==> config.mk <==
export PLATFORM = ihp-sg13g2
export DESIGN_NAME = uart_rx_sipo_param_flat
export DESIGN_NICKNAME = d
export VERILOG_FILES = /design/src/rtl/uart_rx_sipo_param_if.sv /design/src/rtl/uart_rx_sipo_param.sv /design/src/flat_wrapper.sv
export SDC_FILE = /design/constraint.sdc
export NUM_CORES = 1
export LEC_CHECK = 0
export BUFFER_PORTS_ARGS = -buffer_cell sg13g2_buf_2
export CAP_MARGIN = 10
export CORE_MARGIN = 20
export CORE_UTILIZATION = 50
export DETAILED_ROUTE_END_ITERATION = 8
export PLACE_DENSITY = 0.82
export SLEW_MARGIN = 20
export SYNTH_ARGS = -nofsm -noshare
export SYNTH_HDL_FRONTEND = slang
export SYNTH_SLANG_ARGS = --single-unit
==> constraint.sdc <==
create_clock -name baud_clk -period 0.9 [get_ports baud_clk]
set_clock_uncertainty 0.15 [all_clocks]
set_input_delay 0.045 -clock baud_clk [delete_from_list [all_inputs] [get_ports baud_clk]]
set_output_delay 0.045 -clock baud_clk [all_outputs]
set_load 0.05 [all_outputs]
==> src/rtl/uart_rx_sipo_param_if.sv <==
// uart_rx_sipo_param_if: serial line, delivered word, status flags and consumer handshake
interface uart_rx_sipo_param_if #(
    parameter int DATA_BITS = 8
);
    logic                 rx_in;
    logic [DATA_BITS-1:0] data_out;
    logic                 data_valid;
    logic                 data_ready;
    logic                 parity_err;
    logic                 frame_err;
    logic                 overrun;
    logic                 active;
    modport master (
        output rx_in, data_ready,
        input  data_out, data_valid, parity_err, frame_err, overrun, active
    );
    modport slave (
        input  rx_in, data_ready,
        output data_out, data_valid, parity_err, frame_err, overrun, active
    );
endinterface

==> src/rtl/uart_rx_sipo_param.sv <==
// uart_rx_sipo_param: one-sample-per-bit UART receiver with a single holding register and overrun detection
module uart_rx_sipo_param #(
    parameter int DATA_BITS   = 8,
    parameter int PARITY_MODE = 0,
    parameter int STOP_BITS   = 1
) (
    input logic                 baud_clk,
    input logic                 rst,
    uart_rx_sipo_param_if.slave bus
);
    localparam int CW = $clog2(DATA_BITS);
    localparam logic [CW-1:0] LAST_D = CW'(DATA_BITS - 1);
    localparam logic [CW-1:0] LAST_S = CW'(STOP_BITS - 1);
    localparam logic ODD = (PARITY_MODE == 2);
    if (DATA_BITS < 5 || DATA_BITS > 9 || PARITY_MODE < 0 || PARITY_MODE > 2 ||
        (STOP_BITS != 1 && STOP_BITS != 2)) begin : g_bad_param
        $error("uart_rx_sipo_param: illegal parameter value");
    end
    typedef enum logic [1:0] {IDLE, DATA, PARITY, STOP} state_t;
    state_t               state_q, state_d;
    logic [CW-1:0]        cnt_q, cnt_d;
    logic [DATA_BITS-1:0] shift_q, shift_d;
    logic [DATA_BITS-1:0] dout_q, dout_d;
    logic                 perr_q, perr_d;
    logic                 facc_q, facc_d;
    logic                 valid_q, valid_d;
    logic                 pe_q, pe_d;
    logic                 fe_q, fe_d;
    logic                 ovr_q, ovr_d;
    always_comb begin
        state_d = state_q;
        cnt_d   = cnt_q;
        shift_d = shift_q;
        perr_d  = perr_q;
        facc_d  = facc_q;
        dout_d  = dout_q;
        valid_d = valid_q;
        pe_d    = pe_q;
        fe_d    = fe_q;
        ovr_d   = 1'b0;
        case (state_q)
            IDLE: begin
                state_d = bus.rx_in ? IDLE : DATA;
                cnt_d   = '0;
                facc_d  = 1'b0;
            end
            DATA: begin
                shift_d = {bus.rx_in, shift_q[DATA_BITS-1:1]};
                cnt_d   = (cnt_q == LAST_D) ? '0 : cnt_q + 1'b1;
                if (cnt_q == LAST_D) state_d = (PARITY_MODE != 0) ? PARITY : STOP;
            end
            PARITY: begin
                perr_d  = (^shift_q) ^ bus.rx_in ^ ODD;
                state_d = STOP;
                cnt_d   = '0;
            end
            default: begin
                facc_d = facc_q | ~bus.rx_in;
                cnt_d  = cnt_q + 1'b1;
                if (cnt_q == LAST_S) begin
                    state_d = IDLE;
                    cnt_d   = '0;
                    facc_d  = 1'b0;
                    // A pending word not being consumed on this edge wins; the new frame is dropped
                    if (!valid_q || bus.data_ready) begin
                        dout_d  = shift_q;
                        pe_d    = perr_q;
                        fe_d    = facc_q | ~bus.rx_in;
                        valid_d = 1'b1;
                    end else begin
                        ovr_d = 1'b1;
                    end
                end else if (valid_q && bus.data_ready) begin
                    valid_d = 1'b0;
                end
            end
        endcase
        if (state_q != STOP && valid_q && bus.data_ready) valid_d = 1'b0;
    end
    always_ff @(posedge baud_clk or posedge rst) begin
        if (rst) begin
            state_q <= IDLE;
            cnt_q   <= '0;
            shift_q <= '0;
            dout_q  <= '0;
            perr_q  <= 1'b0;
            facc_q  <= 1'b0;
            valid_q <= 1'b0;
            pe_q    <= 1'b0;
            fe_q    <= 1'b0;
            ovr_q   <= 1'b0;
        end else begin
            state_q <= state_d;
            cnt_q   <= cnt_d;
            shift_q <= shift_d;
            dout_q  <= dout_d;
            perr_q  <= perr_d;
            facc_q  <= facc_d;
            valid_q <= valid_d;
            pe_q    <= pe_d;
            fe_q    <= fe_d;
            ovr_q   <= ovr_d;
        end
    end
    assign bus.data_out   = dout_q;
    assign bus.data_valid = valid_q;
    assign bus.parity_err = pe_q;
    assign bus.frame_err  = fe_q;
    assign bus.overrun    = ovr_q;
    assign bus.active     = (state_q != IDLE);
endmodule

==> src/flat_wrapper.sv <==
// flat-port wrapper written by rule: the top's interface ports become plain ports
module uart_rx_sipo_param_flat 
#(
    parameter int DATA_BITS   = 8,
    parameter int PARITY_MODE = 0,
    parameter int STOP_BITS   = 1
)
  (baud_clk, rst, bus_rx_in, bus_data_ready, bus_data_out, bus_data_valid, bus_parity_err, bus_frame_err, bus_overrun, bus_active);
  uart_rx_sipo_param_if #(.DATA_BITS(DATA_BITS)) bus_i ();
  input logic baud_clk;
  input logic rst;
  input wire logic [$bits(bus_i.rx_in)-1:0] bus_rx_in;
  input wire logic [$bits(bus_i.data_ready)-1:0] bus_data_ready;
  output wire logic [$bits(bus_i.data_out)-1:0] bus_data_out;
  output wire logic [$bits(bus_i.data_valid)-1:0] bus_data_valid;
  output wire logic [$bits(bus_i.parity_err)-1:0] bus_parity_err;
  output wire logic [$bits(bus_i.frame_err)-1:0] bus_frame_err;
  output wire logic [$bits(bus_i.overrun)-1:0] bus_overrun;
  output wire logic [$bits(bus_i.active)-1:0] bus_active;
  assign bus_i.rx_in = bus_rx_in;
  assign bus_i.data_ready = bus_data_ready;
  assign bus_data_out = bus_i.data_out;
  assign bus_data_valid = bus_i.data_valid;
  assign bus_parity_err = bus_i.parity_err;
  assign bus_frame_err = bus_i.frame_err;
  assign bus_overrun = bus_i.overrun;
  assign bus_active = bus_i.active;
  uart_rx_sipo_param #(.DATA_BITS(DATA_BITS), .PARITY_MODE(PARITY_MODE), .STOP_BITS(STOP_BITS)) u_core (.baud_clk(baud_clk), .rst(rst), .bus(bus_i));
endmodule
# Yosys cells after proc, flatten, opt, wreduce, memory -nomap -nowiden
# Index checks and enable logic that the tools add are counted.
[totals]
register_bits = 27
out_inout_bits = 13
[op_classes]
add_sub_neg = 1
eq_ne = 7
muxes = 17
bitwise = 4
n_reduce_logical = 17
[ops]
columns = ["op", "n"]
rows = [
  ["$mux W1", 10],
  ["$reduce_xor A8 Y1", 1],
  ["$mux W3", 2],
  ["$pmux W2 S3", 1],
  ["$pmux W3 S2", 1],
  ["$reduce_and A3 Y1", 2],
  ["$mux W2", 2],
  ["$ne A2 B1 Y1 const B", 2],
  ["$reduce_bool A4 Y1", 1],
  ["$reduce_or A2 Y1", 2],
  ["$add A3 B1 Y3 const B", 1],
  ["$eq A3 B3 Y1 const B", 1],
  ["$logic_and A1 B1 Y1", 3],
  ["$logic_not A3 Y1", 1],
  ["$ne A3 B3 Y1 const B", 1],
  ["$reduce_bool A3 Y1", 1],
  ["$reduce_or A3 Y1", 1],
  ["$eq A2 B1 Y1 const B", 1],
  ["$eq A2 B2 Y1 const B", 1],
  ["$logic_not A2 Y1", 1],
  ["$ne A2 B2 Y1 const B", 1],
  ["$not A1 Y1", 2],
  ["$pmux W1 S2", 1],
  ["$reduce_and A2 Y1", 1],
  ["5 further kinds", 5],
]

# Depth between registers and ports, before layout
# Gate-level depths: netlist of the first run.
[depth]
ltp_word = 6
ltp_mapped = 6
depth_no_buf = 5

# Worst setup path after synthesis of the first run
# No wires, ideal clock.
[synth_timing]
path_type = "register to register"
start = "register u_core.valid_q (netlist: u_core.bus.data_valid)"
end = "register u_core.dout_q[0] (netlist: u_core.bus.data_out[0])"
arrival_time_ps = 765
required_time_ps = 627
setup_slack_ps = -139
path_stages_with_launch = 5
path_buffers = 1
synth_period_minus_slack_ps = 1039
cell_sequence = "dfrbpq_1 nand2b_1 nand2_1 buf_4 mux2_1"
[synth_via]
elab_chain_cells = 3
[synth_rtl]
columns = ["element", "line_no", "rtl"]
rows = [
  ["from (decl)", "uart_rx_sipo_param.sv:26", "logic valid_q, valid_d;"],
  ["from (signal assigned)", "uart_rx_sipo_param.sv:99", "valid_q <= valid_d;"],
  ["$logic_not A1 Y1", "uart_rx_sipo_param.sv:65", "if (!valid_q || bus.data_ready) begin"],
  ["$logic_or A1 B1 Y1", "uart_rx_sipo_param.sv:65", ""],
  ["$reduce_and A3 Y1 (no line)", "-", ""],
  ["to (signal assigned)", "uart_rx_sipo_param.sv:96", "dout_q <= dout_d;"],
  ["to (decl)", "uart_rx_sipo_param.sv:23", "logic [DATA_BITS-1:0] dout_q, dout_d;"],
]
# Every way passes these cells.
# A chain may end at the register's enable or synchronous reset.

# Worst setup path in the final report of the first run
[layout_timing]
start = "register u_core.shift_q[6]"
end = "register u_core.perr_q"
[layout_via]
elab_chain_cells = 2
[layout_rtl]
columns = ["element", "line_no", "rtl"]
rows = [
  ["from (decl)", "uart_rx_sipo_param.sv:22", "logic [DATA_BITS-1:0] shift_q, shift_d;"],
  ["from (signal assigned)", "uart_rx_sipo_param.sv:95", "shift_q <= shift_d;"],
  ["$reduce_xor A8 Y1", "uart_rx_sipo_param.sv:53", "perr_d = (^shift_q) ^ bus.rx_in ^ ODD;"],
  ["$xor A1 B1 Y1", "uart_rx_sipo_param.sv:53", ""],
  ["to (signal assigned)", "uart_rx_sipo_param.sv:97", "perr_q <= perr_d;"],
  ["to (decl)", "uart_rx_sipo_param.sv:24", "logic perr_q, perr_d;"],
]
# Every way passes these cells.

==> results.ini, run 1 <==
[critical_path]
path_cells = xnor2_1, xnor2_1, xnor2_1, xnor2_1, o21ai_1
crit_type = flip-flop to flip-flop
cp.required_ns = 0.83
crit_arrival_ns = 0.96
r2r_cells = 5
cp_num_buf_inv = 0
startpoint = u_core.shift_q[6]
cp_max_fo = 2
crit_slowest_cell = dfrbpq_2
startpoint_type = flip-flop
path_depth = 5
r2r-start = u_core.shift_q[6]
crit_top_cell = xnor2_1
slowest_delay_ns = 0.21
end_kind = flip-flop
path_delay_family = XOR/XNOR gates

[status]
outcome = finished, violations left
violations = hold timing, setup timing

[min_path]
holdPathStages = 4
hp-class = primary input to flip-flop
min-delay-start = bus_data_ready

[global_routing]
grt_pass1_wl_um = 5248
overflow = 0
grt_usage_pct = 4.529
grt_pass1_vias = 849
antenna_found_initial = 0
grt_start_max_net_pins = 9

[drt]
wl_um = 3889
viasPerCell = 6.021
first_iter_violations = 51
vias = 867
wire_per_inst_um = 27.01
metal3_length_um = 1418
wl_metal2_um = 2329
drtAntennaViolNets = 0
first_pass_iters = 4
dr_wl_metal4_um = 141
drcViolationCount = 0

[layout]
layout.nets = 148
diodes = 0
final_cell_area_sq_mm = 0.002732
layout.cells.non_filler = 144
regArea_sq_mm = 0.001337
area_growth_pct = 28.83
mostFrequentLayoutCells = buf_2 (27), dfrbpq_1 (19), mux2_1 (17)
multi_input_comb_area_sq_um = 769.3
final_common_cell = buf_2
drive_gt1_share_pct = 40.28
fill_cells = 166

[placed_design]
placed_cell_area_sq_mm = 0.002471
gp_congestion = 0.4748
io_buffers = 16
dp_hpwl_um = 2466
place_inst = 129

[die]
tap_cells = 0
die_w_um = 105.1
start_util_pct = 54.12
top_level_ports = 17
dieArea_sq_mm = 0.01105
std_cell_rows = 16
die_h_um = 105.1
core_sq_mm = 0.003919

[timing]
hold_violations = 1
fin_ws_ns = -0.1310
setup_viol = 22
max_slew_margin_pct = 94.22
tns_ns = -1.821
worst_slew_pin_slew_ns = 0.1449
period_share_pct = 114.6
hold_slack_ns = -0.0009695
slew_viol_final = 0
drv_fanout = 0
rsz0062_at_grt = yes
fin_crit_ns = 1.031
fmax_mhz = 969.9

[cts]
cts_buffers = 5
clock_sinks = 27
cts_max_path_buffers = 2
cts.htree.levels = 2
tritoncts = done
worstSkewPairLatency_ns = 0.21
clkTransAtPathRegs_ns = 0.08
cts_hold_buf = 2
cts_root_buf = buf_2

[logic_synthesis]
ys_seq_elements = 27
yosysSeqAreaShare_pct = 62.36
ys_types = 19
avgSynthCellArea_sq_um = 23.31
synth_warnings = 1
synth_area_sq_mm = 0.002121
synth_nets = 95
syn-instance-count = 91

[run]
maxCapViolations = 0

[power_and_ir_drop]
max-vdd-ir-drop_uv = 9640
leakage_nw = 97.75
pwr_density_cell_mw_per_mm2 = 2107

kinds of logic (layout without fill, tap and decap cells):
group / count (synthesis) / in the layout / synth area share, %
DFF: 27 / 27 / 62.36
and+or+nand+nor: 24 / 24 / 9.752
muxes: 18 / 18 / 15.48
xor gates and xnor gates: 10 / 10 / 6.843
AOI/OAI and AO/OA: 7 / 7 / 2.994
buffers and inverters: 5 / 58 / 2.566
path summary, 6_finish.rpt:
path | to | slack (ns)
min | u_core.bus.overrun | -0.001
min in group asynchronous | u_core.shift_q[7] | 0.36
max in group asynchronous | u_core.shift_q[1] | 0.04
min reg2reg | u_core.perr_q | 0.17
max reg2reg | u_core.perr_q | -0.13
max | u_core.perr_q | -0.13
flip-flops by register name, summed over array words and instances, names as in the netlist:
signal,cells
u_core.shift_q,8
u_core.facc_q,1
u_core.state_q,2
u_core.bus.overrun,1
u_core.bus.parity_err,1
u_core.cnt_q,3
u_core.bus.data_out,8
u_core.perr_q,1
u_core.bus.frame_err,1
u_core.bus.data_valid,1
where the power goes:
| part | switching, mW | internal [mW] |
|---|---|---|
| clock network | 0.243 | 0.128 |
| logic | 1.34 | 1.33 |
| registers | 0.243 | 2.48 |
synthesized netlist by cell type:
cell / number / area (sq um)
a21oi_1: 2 / 18.14
buf_4: 1 / 14.52
buf_8: 1 / 23.59
dfrbpq_1: 27 / 1323
inv_1: 3 / 16.33
mux2_1: 17 / 308.4
mux2_2: 1 / 19.96
nand2_1: 7 / 50.80
nand2_2: 1 / 10.89
nand2b_1: 2 / 18.14
nand2b_2: 1 / 14.52
nor2_1: 6 / 43.55
nor2_2: 3 / 32.66
nor2b_1: 1 / 9.072
nor3_1: 2 / 18.14
o21ai_1: 5 / 45.36
or2_1: 1 / 9.072
xnor2_1: 8 / 116.1
xor2_1: 2 / 29.03
repair_timing:
action / in CTS / in global routing
resized for setup: 12 / 13
pin swaps: 2 / 8
endpoints found under the hold margin: 5 / 2
setup endpoints to repair: 13 / 24
cloned: 0 / 0
setup buffers: 1 / 6
routing by layer:
metal	vias to the layer above	share of wire, %	GRT usage [%]
Metal1	429	-	-
Metal4	0	3.6	0
Metal5	-	0	0
Metal2	407	60	12.29
Metal3	31	36	6.607
layout make-up:
cell class,instances,area share [%]
multi-input cells,59,28.15
inverters,3,0.7304
repair buffers,48,20.05
flip-flops and latches,27,48.94
clock buffers,6,1.926
clock inverters,1,0.1992
tightest hold or removal path, stage by stage:
cell and delay, ns:
buf_2 0.05, nand2b_1 0.09, buf_1 0.10, nor2_2 0.04
through the flow:
step,power (mW),util [%],setup slack (ns)
finish,5.757,69.72,-0.1310
floorplan,4.333,-,-0.03536
global placement,4.902,63.06,-0.06088
global route,6.022,69.72,-0.1987
CTS,5.490,67.22,-0.1239
detailed placement,4.997,63.06,-0.1021
Power figures use the tool's default switching activity.
==> run 2: changes to the inputs <==
==> constraint.sdc (replaced) <==
create_clock -name baud_clk -period 0.9 [get_ports baud_clk]
set_clock_uncertainty 0.15 [all_clocks]
set_input_delay 0.135 -clock baud_clk [delete_from_list [all_inputs] [get_ports baud_clk]]
set_output_delay 0.135 -clock baud_clk [all_outputs]
set_load 0.05 [all_outputs]
==> results.ini, run 2 (synthesis gave the netlist of run 1 again) <==
[global_routing]
grt_usage_pct = 4.481
antenna_found_initial = 0
grt_pass1_vias = 852
grt_pass1_wl_um = 5313
overflow = 0
grt_start_max_net_pins = 9

[die]
top_level_ports = 17
dieArea_sq_mm = 0.01105
std_cell_rows = 16
start_util_pct = 54.12
tap_cells = 0
die_w_um = 105.1
die_h_um = 105.1
core_sq_mm = 0.003919

[critical_path]
rr_endpoint = u_core.perr_q
crit_arrival_ns = 0.96
path_cells = xnor2_1, xnor2_1, xnor2_1, xnor2_1, o21ai_1
path_delay_family = XOR/XNOR gates
crit_top_cell = xnor2_1
cp_num_buf_inv = 0
cp_max_fo = 2
r2r_cells = 5
startpoint = u_core.shift_q[5]
startpoint_type = flip-flop
cp.required_ns = 0.83
r2r-start = u_core.shift_q[5]
r2r_slack_ns = -0.13
slowest_delay_ns = 0.21
crit_slowest_cell = dfrbpq_2
crit_type = flip-flop to flip-flop
end_kind = flip-flop

[run]
maxCapViolations = 0

[layout]
drive_gt1_share_pct = 36.30
final_core_utilization_pct = 68.19
fill_cells = 160
area_growth_pct = 26.01
layout.nets = 150
diodes = 0
layout.cells.non_filler = 146
final_cell_area_sq_mm = 0.002673
mostFrequentLayoutCells = buf_2 (28), buf_1 (22), dfrbpq_1 (21)
final_common_cell = buf_2

[placed_design]
dp_hpwl_um = 2465
placed_cell_area_sq_mm = 0.002484
io_buffers = 16
place_inst = 132
gp_congestion = 0.4739
dp_slack_ns = -0.1290

[cts]
clock_sinks = 27
tritoncts = done
clkTransAtPathRegs_ns = 0.08
cts.htree.levels = 2
cts_hold_buf = 0
cts_root_buf = buf_2
cts_buffers = 5
worstSkewPairLatency_ns = 0.21
cts_max_path_buffers = 2

[timing]
fin_crit_ns = 1.033
rsz0062_at_grt = yes
fmax_mhz = 968.3
hold_violations = 0
setup_viol = 21
worst_slew_pin_slew_ns = 0.1170
max_slew_margin_pct = 95.34
drv_fanout = 0
slew_viol_final = 0
hold_slack_ns = 0.02702
period_share_pct = 114.7
tns_ns = -1.690
fin_ws_ns = -0.1327

[drt]
wl_um = 3314
first_pass_iters = 4
viasPerCell = 5.616
drtAntennaViolNets = 0
metal3_length_um = 1347
drcViolationCount = 0
dr_wl_metal4_um = 44
wl_metal2_um = 1922
first_iter_violations = 21
wire_per_inst_um = 22.70
vias = 820

[status]
outcome = finished, violations left
violations = setup timing

[min_path]
hp-class = primary input to async pin

[power_and_ir_drop]
pwr_density_cell_mw_per_mm2 = 2090
leakage_nw = 101.1
total_power_mw = 5.585
max-vdd-ir-drop_uv = 14430

-- run 2: timing repair --
item                       CTS  global route
setup endpoints to repair   13            23
setup buffers                2             6
pin swaps                    2             8
resized for setup            3            16
-- run 2: area by class of cell --
cell class / instances / area, sq um / share of cell area (%)
clock inverters: 1 / 5.443 / 0.2037
flip-flops and latches: 27 / 1334 / 49.90
inverters: 3 / 25.40 / 0.9504
clock buffers: 6 / 52.62 / 1.969
repair buffers: 50 / 493.5 / 18.47
multi-input cells: 59 / 762.0 / 28.51
-- run 2: worst register-to-register path, stage delays in order (launching register included) --
cell and delay, ns:
dfrbpq_2 0.21, xnor2_1 0.10, xnor2_1 0.12, xnor2_1 0.12, xnor2_1 0.12, o21ai_1 0.09
-- run 2: where the power goes --
part | total (mW) | internal, mW | switching (mW)
sequential | 2.69 | 2.47 | 0.219
clock | 0.370 | 0.128 | 0.243
combinational | 2.53 | 1.26 | 1.27
total | 5.59 | 3.85 | 1.73
-- run 2: routing by layer --
metal	track usage, %	share of wire (%)	vias to the layer above
Metal5	0	0	-
Metal4	0	1.3	0
Metal3	6.541	41	14
Metal2	12.16	58	370
Metal1	-	-	436
-- run 2: how the worst max path moves through the flow --
stage                                   to  slack, ns  depth (start not counted)
finish                       u_core.perr_q      -0.13                          5
CTS                          u_core.perr_q      -0.13                          5
global placement             u_core.perr_q      -0.06                          6
floorplan           u_core.bus.data_out[0]      -0.04                          6
detailed placement           u_core.perr_q      -0.13                          6
global route                 u_core.perr_q      -0.19                          5
==> run 3: changes to the inputs <==
--- a/config.mk
+++ b/config.mk
@@ -7,9 +7,13 @@
 export LEC_CHECK = 0
 export BUFFER_PORTS_ARGS = -buffer_cell sg13g2_buf_2
 export CAP_MARGIN = 10
+export CELL_PAD_IN_SITES_DETAIL_PLACEMENT = 1
+export CELL_PAD_IN_SITES_GLOBAL_PLACEMENT = 1
+export CORE_ASPECT_RATIO = 1.2
 export CORE_MARGIN = 20
-export CORE_UTILIZATION = 50
+export CORE_UTILIZATION = 42
 export DETAILED_ROUTE_END_ITERATION = 8
+export MAX_ROUTING_LAYER = Metal4
 export PLACE_DENSITY = 0.82
 export SLEW_MARGIN = 20
 export SYNTH_ARGS = -nofsm -noshare
==> results.ini, run 3 (synthesis gave the netlist of run 1 again) <==
[cts]
tritoncts = done
cts_buffers = 5
cts_hold_buf = 0
clkTransAtPathRegs_ns = 0.05
cts.htree.levels = 2
clock_sinks = 27
cts_max_path_buffers = 2
worstSkewPairLatency_ns = 0.20
cts_root_buf = buf_4

[global_routing]
antenna_found_initial = 0
grt_pass1_wl_um = 5925
grt_start_max_net_pins = 9
overflow = 0
grt_usage_pct = 6.455
grt_pass1_vias = 914

[power_and_ir_drop]
max-vdd-ir-drop_uv = 11180
power_frac_clock_pct = 8.7
swShare_pct = 30.74
pwr-share-seq_pct = 47.0
p_int_mw = 4.022
combPwrFrac_pct = 44.3
pwr_density_cell_mw_per_mm2 = 2106
total_power_mw = 5.807
power.net_switching_mw = 1.785
leakage_nw = 123.2

[die]
tap_cells = 0
start_util_pct = 45.92
core_sq_mm = 0.004619
std_cell_rows = 19
die_w_um = 104.9
top_level_ports = 17
die_h_um = 117.8
dieArea_sq_mm = 0.01236

[timing]
period_share_pct = 115.1
rsz0062_at_grt = yes
hold_violations = 0
setup_viol = 21
max_slew_margin_pct = 95.06
slew_viol_final = 0
tns_ns = -1.727
fin_crit_ns = 1.036
drv_fanout = 0
fin_ws_ns = -0.1362
worst_slew_pin_slew_ns = 0.1238
fmax_mhz = 965.0

[drt]
first_pass_iters = 4
wire_per_inst_um = 26.79
viasPerCell = 5.473
drcViolationCount = 0
vias = 799
first_iter_violations = 29
drtAntennaViolNets = 0
wl_um = 3911

[critical_path]
r2r_cells = 6
startpoint_type = flip-flop
crit_type = flip-flop to flip-flop
cp_max_fo = 8
cp.required_ns = 0.83
rr_endpoint = u_core.bus.data_out[4]
r2r_slack_ns = -0.14
end_kind = flip-flop
r2r-start = u_core.cnt_q[2]
crit_arrival_ns = 0.97

[layout]
final_core_utilization_pct = 59.70
drive_gt1_share_pct = 39.73
final_common_cell = buf_2
final_cell_area_sq_mm = 0.002758
diodes = 0
fill_cells = 279
mostFrequentLayoutCells = buf_2 (22), buf_1 (20), dfrbpq_1 (20)
area_growth_pct = 30.03
layout.nets = 149

[placed_design]
dp_slack_ns = -0.1194
io_buffers = 16
dp_hpwl_um = 2802
gp_congestion = 0.6045
placed_cell_area_sq_mm = 0.002508

[status]
outcome = finished, violations left
violations = setup timing

[min_path]
hp-class = primary input to async pin

[run]
maxCapViolations = 0

-- run 3: layout make-up --
| class | count | area (sq um) | area share, % |
|---|---|---|---|
| Clock buffer | 7 | 87.09 | 3.158 |
| Clock inverter | 1 | 5.443 | 0.1974 |
| Inverter | 3 | 25.40 | 0.9211 |
| Multi-Input combinational cell | 59 | 771.1 | 27.96 |
| Sequential cell | 27 | 1335 | 48.42 |
| Timing Repair Buffer | 49 | 533.4 | 19.34 |
-- run 3: stage by stage --
step | instances | hold slack (ns)
5_1_grt | 146 | 0.06690
2_1_floorplan | 91 | 0.05784
3_5_place_dp | 131 | 0.1571
6_report | 146 | 0.06865
4_1_cts | 146 | 0.06254
3_3_place_gp | 131 | 0.1279
-- run 3: how the worst max path moves through the flow --
stage	start	end
final	u_core.cnt_q[2]	u_core.bus.data_out[4]
after floorplan	u_core.cnt_q[1]	u_core.bus.data_out[0]
after global placement	u_core.shift_q[6]	u_core.perr_q
after detailed placement	u_core.shift_q[6]	u_core.perr_q
after global routing	u_core.shift_q[5]	u_core.perr_q
after CTS	u_core.shift_q[5]	u_core.perr_q
-- run 3: timing repair --
action	4_1_cts	5_1_grt
pin swaps	3	4
setup endpoints to repair	19	26
setup buffers	7	4
hold endpoints to repair	0	0
resized for setup	6	18
-- run 3: metal layers --
metal	GRT usage, %	wire length [um]	vias up
Metal4	0	39	0
Metal2	11.98	2284	357
Metal3	7.153	1587	7
Metal5	-	0	-
Metal1	-	-	435
-- run 3: critical path, stage by stage (launching register included) --
cell	delay (ns)
dfrbpq_2	0.20
nor2_2	0.09
nand2_2	0.09
nor2_2	0.08
nand2_2	0.08
buf_8	0.10
mux2_1	0.13
-- run 3: power by group through the flow --
| stage | sequential [mW] | clock (mW) | combinational [mW] |
|---|---|---|---|
| floorplan | 3.13 | 0 | 1.20 |
| global placement | 2.70 | 0 | 2.26 |
| detailed placement | 2.73 | 0 | 2.31 |
| CTS | 2.71 | 0.518 | 2.41 |
| global route | 2.78 | 0.566 | 2.76 |
| finish | 2.73 | 0.505 | 2.57 |
